**config.mk**
```make
export PLATFORM = asap7
export DESIGN_NAME = clint_mh_flat
export DESIGN_NICKNAME = d
export VERILOG_FILES = /design/src/rtl/clint_mh_if.sv /design/src/rtl/clint_mh.sv /design/src/flat_wrapper.sv
export SDC_FILE = /design/constraint.sdc
export NUM_CORES = 1
export LEC_CHECK = 0
export BUFFER_PORTS_ARGS = -buffer_cell BUFx2_ASAP7_75t_R
export CORE_ASPECT_RATIO = 0.6
export CORE_MARGIN = 0.75
export CORE_UTILIZATION = 65
export CORNER = TC
export DETAILED_ROUTE_END_ITERATION = 10
export PLACE_DENSITY = 0.95
export RECOVER_POWER = 50
export SLEW_MARGIN = 10
export SYNTH_ARGS = -nofsm -noshare
export SYNTH_HDL_FRONTEND = slang
export SYNTH_SLANG_ARGS = --single-unit
```
**constraint.sdc**
```tcl
# times in ps, capacitances in fF
create_clock -name clk -period 670 [get_ports clk]
set_input_delay 67 -clock clk [delete_from_list [all_inputs] [get_ports clk]]
set_output_delay 67 -clock clk [all_outputs]
set_load 2 [all_outputs]
```
**src/rtl/clint_mh_if.sv**
```systemverilog
// Request/response bundle between the dbus interconnect and the CLINT slave.
// Latency: none, this is wiring only.
// Backpressure: the master holds req until it sees a one-cycle ack.
//
// Signals:
//   req, w_en, addr, w_data : dbus request from the master
//   clint_sel               : slave select from the dbus address decoder
//   ack, r_data             : registered response from the slave
interface clint_mh_if #(
  parameter int ADDR_WIDTH = 16
);
  logic                  req;
  logic                  w_en;
  logic [ADDR_WIDTH-1:0] addr;
  logic [31:0]           w_data;
  logic                  clint_sel;
  logic                  ack;
  logic [31:0]           r_data;

  modport master (
    output req, w_en, addr, w_data, clint_sel,
    input  ack, r_data
  );

  modport slave (
    input  req, w_en, addr, w_data, clint_sel,
    output ack, r_data
  );
endinterface

```
**src/rtl/clint_mh.sv**
```systemverilog
// Multi-hart core-local interruptor: shared 64-bit mtime, per-hart mtimecmp/msip.
// Latency: ack and r_data 1 cycle after a valid access; irq outputs 1 cycle after a state change.
// Backpressure: ack is a one-cycle pulse and is never high twice in a row.
//
// Ports:
//   clk, rst     : clock and synchronous active-high reset
//   bus          : dbus slave (req/w_en/addr/w_data/clint_sel in, ack/r_data out)
//   mtime_o      : current mtime, for the time/timeh CSRs
//   timer_irq_o  : per-hart MTIP (mtime >= mtimecmp, registered)
//   soft_irq_o   : per-hart MSIP (msip bit 0)
module clint_mh #(
  parameter int NUM_HARTS    = 2,
  parameter int PRESCALE_RST = 80,
  parameter int ADDR_WIDTH   = 16
) (
  input  logic                 clk,
  input  logic                 rst,
  clint_mh_if.slave            bus,
  output logic [63:0]          mtime_o,
  output logic [NUM_HARTS-1:0] timer_irq_o,
  output logic [NUM_HARTS-1:0] soft_irq_o
);

  logic [63:0]          mtime;
  logic [63:0]          mtimecmp [NUM_HARTS];
  logic [NUM_HARTS-1:0] msip;
  logic                 en;
  logic [15:0]          div;
  logic [15:0]          cnt;

  logic [ADDR_WIDTH-1:0] offs;
  logic [31:0]           a;
  logic [2:0]            idx;
  logic                  is_msip, is_cmp, cmp_hi;
  logic                  is_ctrl, is_div, is_mlo, is_mhi;
  logic                  acc_vld, wr, rd, tick;
  logic [31:0]           rdata_nxt;

  assign offs = bus.addr;

  // Address decode. Both per-hart regions decode a 3-bit hart index; the
  // per-hart loops below simply find no match for h >= NUM_HARTS, which
  // gives the read-zero / write-ignored behaviour for absent harts.
  always_comb begin
    a       = 32'(offs);
    is_msip = (a[31:5] == 27'd0) && (a[1:0] == 2'b00);
    is_cmp  = (a[31:6] == 26'h100) && (a[1:0] == 2'b00);
    idx     = is_cmp ? a[5:3] : a[4:2];
    cmp_hi  = a[2];
    is_ctrl = (a == 32'h0000_BFF0);
    is_div  = (a == 32'h0000_BFF4);
    is_mlo  = (a == 32'h0000_BFF8);
    is_mhi  = (a == 32'h0000_BFFC);
  end

  // The ~ack term enforces the idle cycle between back-to-back accesses
  // while the master is still holding req from the previous one.
  assign acc_vld = bus.req & bus.clint_sel & ~bus.ack;
  assign wr      = acc_vld & bus.w_en;
  assign rd      = acc_vld & ~bus.w_en;
  assign tick    = en & (cnt == div);

  always_comb begin
    rdata_nxt = 32'd0;
    for (int h = 0; h < NUM_HARTS; h++) begin
      if (idx == h[2:0]) begin
        if (is_msip) rdata_nxt = {31'd0, msip[h]};
        if (is_cmp)  rdata_nxt = cmp_hi ? mtimecmp[h][63:32] : mtimecmp[h][31:0];
      end
    end
    if (is_ctrl) rdata_nxt = {31'd0, en};
    if (is_div)  rdata_nxt = {16'd0, div};
    if (is_mlo)  rdata_nxt = mtime[31:0];
    if (is_mhi)  rdata_nxt = mtime[63:32];
  end

  always_ff @(posedge clk) begin
    if (rst) begin
      bus.ack     <= 1'b0;
      bus.r_data  <= 32'd0;
      mtime       <= 64'd0;
      msip        <= '0;
      en          <= 1'b1;
      div         <= 16'(PRESCALE_RST);
      cnt         <= 16'd0;
      timer_irq_o <= '0;
      for (int h = 0; h < NUM_HARTS; h++) mtimecmp[h] <= '1;
    end else begin
      bus.ack    <= acc_vld;
      bus.r_data <= rd ? rdata_nxt : 32'd0;

      if (wr && is_ctrl) en <= bus.w_data[0];

      // A div write restarts the prescaler so the new period starts cleanly.
      if (wr && is_div) begin
        div <= bus.w_data[15:0];
        cnt <= 16'd0;
      end else if (tick) begin
        cnt <= 16'd0;
      end else if (en) begin
        cnt <= cnt + 16'd1;
      end

      // A software write to either half wins over the tick for that cycle.
      if (wr && is_mlo)      mtime[31:0]  <= bus.w_data;
      else if (wr && is_mhi) mtime[63:32] <= bus.w_data;
      else if (tick)         mtime        <= mtime + 64'd1;

      for (int h = 0; h < NUM_HARTS; h++) begin
        if (wr && idx == h[2:0]) begin
          if (is_msip) msip[h] <= bus.w_data[0];
          if (is_cmp) begin
            if (cmp_hi) mtimecmp[h][63:32] <= bus.w_data;
            else        mtimecmp[h][31:0]  <= bus.w_data;
          end
        end
        timer_irq_o[h] <= (mtime >= mtimecmp[h]);
      end
    end
  end

  assign mtime_o    = mtime;
  assign soft_irq_o = msip;

endmodule

```
**src/flat_wrapper.sv**
```systemverilog
// flat-port wrapper written by rule: the top's interface ports become plain ports
module clint_mh_flat 
#(
  parameter int NUM_HARTS    = 2,
  parameter int PRESCALE_RST = 80,
  parameter int ADDR_WIDTH   = 16
)
  (clk, rst, mtime_o, timer_irq_o, soft_irq_o, bus_req, bus_w_en, bus_addr, bus_w_data, bus_clint_sel, bus_ack, bus_r_data);
  clint_mh_if #(.ADDR_WIDTH(ADDR_WIDTH)) bus_i ();
  input  logic clk;
  input  logic rst;
  output logic [63:0] mtime_o;
  output logic [NUM_HARTS-1:0] timer_irq_o;
  output logic [NUM_HARTS-1:0] soft_irq_o;
  input wire logic [$bits(bus_i.req)-1:0] bus_req;
  input wire logic [$bits(bus_i.w_en)-1:0] bus_w_en;
  input wire logic [$bits(bus_i.addr)-1:0] bus_addr;
  input wire logic [$bits(bus_i.w_data)-1:0] bus_w_data;
  input wire logic [$bits(bus_i.clint_sel)-1:0] bus_clint_sel;
  output wire logic [$bits(bus_i.ack)-1:0] bus_ack;
  output wire logic [$bits(bus_i.r_data)-1:0] bus_r_data;
  assign bus_i.req = bus_req;
  assign bus_i.w_en = bus_w_en;
  assign bus_i.addr = bus_addr;
  assign bus_i.w_data = bus_w_data;
  assign bus_i.clint_sel = bus_clint_sel;
  assign bus_ack = bus_i.ack;
  assign bus_r_data = bus_i.r_data;
  clint_mh #(.NUM_HARTS(NUM_HARTS), .PRESCALE_RST(PRESCALE_RST), .ADDR_WIDTH(ADDR_WIDTH)) u_core (.clk(clk), .rst(rst), .bus(bus_i), .mtime_o(mtime_o), .timer_irq_o(timer_irq_o), .soft_irq_o(soft_irq_o));
endmodule
```
==> impl_metrics.yaml <==
outcome:
  status: "completed"
cts:
  htree_num_levels: 1
  cts_setup_buffers: 0
  clkSinkCount: 262
  holdBufCountCts: 0
  post_cts_resized: 0
  root_buffer: "BUFx8"
  cts_tree: "done"
  clk_path_buf_depth: 3
  path_clk_slew_ps: 18
  cts_buffers: 15
  worstSkewPairLatency_ps: 90
floorplan:
  die_h_um: 16.54
  ioPinCount: 154
  rows: 55
  die_x_um: 26.57
  dieArea_um2: 439.4
  start_util_pct: 65.86
  core_um2: 372.1
worst_setup_path:
  worstPathMaxFanout: 47
  timing.rr.end: "u_core.mtime_o[39]"
  reg2reg_slack_ps: 180
  criticalPathCategory: "input port to flop"
  critPathCapture: "u_core.mtimecmp[1][52]"
  cp-startpoint: "bus_addr[13]"
  arrival_ps: 571
  startpoint_type: "input port"
  required_ps: 747
  reg2reg_from: "u_core.bus.ack"
  end_kind: "flop"
  worst_r2r_path_depth: 8
sta:
  timing.final.crit_period_ps: 493.4
  rsz0062_at_grt: "false"
  fmax_ghz: 2.027
  fin_crit_sh_pct: 73.65
  hold_viol_final: 0
  setup_violations: 0
  maxSlewViolCount: 0
  tns_ps: 0
  tightest_slew_ps: 254.0
  skew_ps: 10.42
  slew-limit-headroom_pct: 20.63
synth:
  yosys_warnings: 1
  synthesis.nets: 2057
  synth-seq-cells: 262
  synth_area_um2: 245.1
  syn_area_per_cell_um2: 0.1223
  async_flop_share_pct: 0
  ys_types: 37
  yosysSeqAreaShare_pct: 31.18
  synthCells: 2004
  synthFlopType: "DFFHQNx1"
final_layout:
  layout-drive-gt1-share_pct: 38.88
  multiInputGateArea_um2: 150.4
  nets: 2107
  mostFrequentLayoutCell: "DFFHQNx1"
  diodes: 0
  final_cell_mix: "DFFHQNx1, NAND2x1, OA21x2"
  stdcell_count: 2173
  fillers: 1785
  syn_to_final_growth_pct: 5.063
  register_area_um2: 76.40
place:
  io_buffers: 153
  placed_cells_incl_taps: 2147
  hpwl_um: 5201
  gp_congestion: 0.6564
drt:
  ant_nets: 0
  wl_m4_um: 1777
  wirelength_m2_um: 2066
  topRoutingLayerUsed: "M6"
  wl_per_cell_um: 3.231
  vias_per_cell: 9.664
  wl_m3_um: 2961
  routed_wl_um: 7020
  drc: 0
  drtPass1Iterations: 7
  via_count: 21000
  drtIter0Drc: 862
power_and_ir_drop:
  seq_power_share_pct: 53.0
  netSwitchingFraction_pct: 23.73
  p_int_mw: 0.6658
  p_leak_nw: 266.0
  pwr-share-clk_pct: 41.3
  p_comb_share_pct: 5.7
  p_switching_mw: 0.2072
  power_density_nw_per_um2: 3392
  vdd_drop_max_v: 0.003388
job:
  cap_violations: 0
grt:
  overflow: 0
  grt_start_max_net_pins: 65
  gr-usage-all-layers_pct: 18.52
  first_global_vias: 18080
  grt_pass1_wl_um: 10280
min_path:
  hold_class: "input port to flop"
power by group through the flow:
stage	Combinational (mW)	Sequential [mW]	Clock, mW
after global routing	0.0506	0.462	0.370
final	0.0497	0.463	0.361
after CTS	0.0483	0.464	0.356
after detailed placement	0.0482	0.480	0
after global placement	0.0475	0.480	0
after floorplan	0.0330	0.480	0
stage by stage:
| step | worst slack [ps] | hold WS (ps) | cell area, µm² | power [mW] | utilization (%) |
|---|---|---|---|---|---|
| global placement | 149.8 | 70.15 | 251.1 | 0.5272 | 67.49 |
| finish | 176.6 | 10.84 | 257.5 | 0.8733 | 69.20 |
| global route | 182.6 | 10.65 | 257.5 | 0.8825 | 69.20 |
| CTS | 197.9 | 8.373 | 257.6 | 0.8683 | 69.22 |
| detailed placement | 137.9 | 71.16 | 251.1 | 0.5280 | 67.49 |
| floorplan | 259.6 | 66.09 | 245.1 | 0.5127 | - |
worst max-delay path, cell delays in order:
cell     delay (ps)
BUFx2            17
OR5x1            49
OR5x1            53
BUFx2            77
NOR2x1          102
AOI21x1          71
BUFx6f           45
OR2x2            36
OA21x2           17
synthesized netlist by cell type (28+ instances only):
cell type	count	area share, %
AND2x2	114	4.1
AND3x1	40	1.4
AO21x1	112	4.0
AO221x1	37	2.2
AO22x1	43	2.3
AOI21x1	30	1.4
BUFx2	142	4.2
DFFHQNx1	262	31
INVx1	164	2.9
MAJx2	28	1.5
NAND2x1	180	6.4
NOR2x1	80	2.9
OA211x2	82	3.9
OA21x2	174	7.2
OA222x2	29	2.1
OR2x2	71	2.5
OR3x1	144	5.1
OR4x1	51	2.1
XNOR2x2	59	3.9
cell families (layout without fill, tap and decap cells):
| family | Yosys count | after routing | synth area share, % |
|---|---|---|---|
| AND/OR/NAND/NOR | 728 | 728 | 26.84 |
| AO/OA/AOI/OAI | 590 | 590 | 27.66 |
| buffers and inverters | 314 | 373 | 7.449 |
| flip-flops | 262 | 262 | 31.18 |
| XOR/XNOR | 82 | 82 | 5.372 |
| adder cells (fa/ha/maj) | 28 | 28 | 1.499 |
metal layers:
layer,global-route usage [%],vias to the layer above
M5,2.450,30
M4,11.43,350
M2,44.79,10580
M1,-,7202
M3,32.71,2837
M7,0,-
M6,0,0
layout make-up:
| type | count | area share (%) |
|---|---|---|
| multi-input combinational | 1428 | 58.42 |
| inverter | 164 | 2.797 |
| clock buffer | 23 | 2.288 |
| clock inverter | 3 | 0.2209 |
| tap | 110 | 1.246 |
| timing repair buffer | 183 | 5.357 |
| sequential | 262 | 29.67 |
flip-flops by register name, indices dropped and copies added (netlist names):
signal and count:
u_core.bus.ack 1, u_core.bus.r_data 32, u_core.cnt 16, u_core.div 16, u_core.en 1, u_core.mtime_o 64
u_core.mtimecmp 128, u_core.soft_irq_o 2, u_core.timer_irq_o 2
worst min-delay path by stage:
stage / start / end / slack, ps / cells past startpoint
after detailed placement: u_core.mtimecmp[0][9] / u_core.mtimecmp[0][9] / 71 / 2
after CTS: bus_w_en / u_core.bus.r_data[11] / 8 / 3
final: bus_w_en / u_core.bus.r_data[11] / 11 / 3
after floorplan: u_core.mtimecmp[0][0] / u_core.mtimecmp[0][0] / 66 / 2
after global routing: bus_w_en / u_core.bus.r_data[11] / 11 / 3
after global placement: u_core.mtimecmp[0][9] / u_core.mtimecmp[0][9] / 70 / 2
Power figures use the tool's default switching activity.
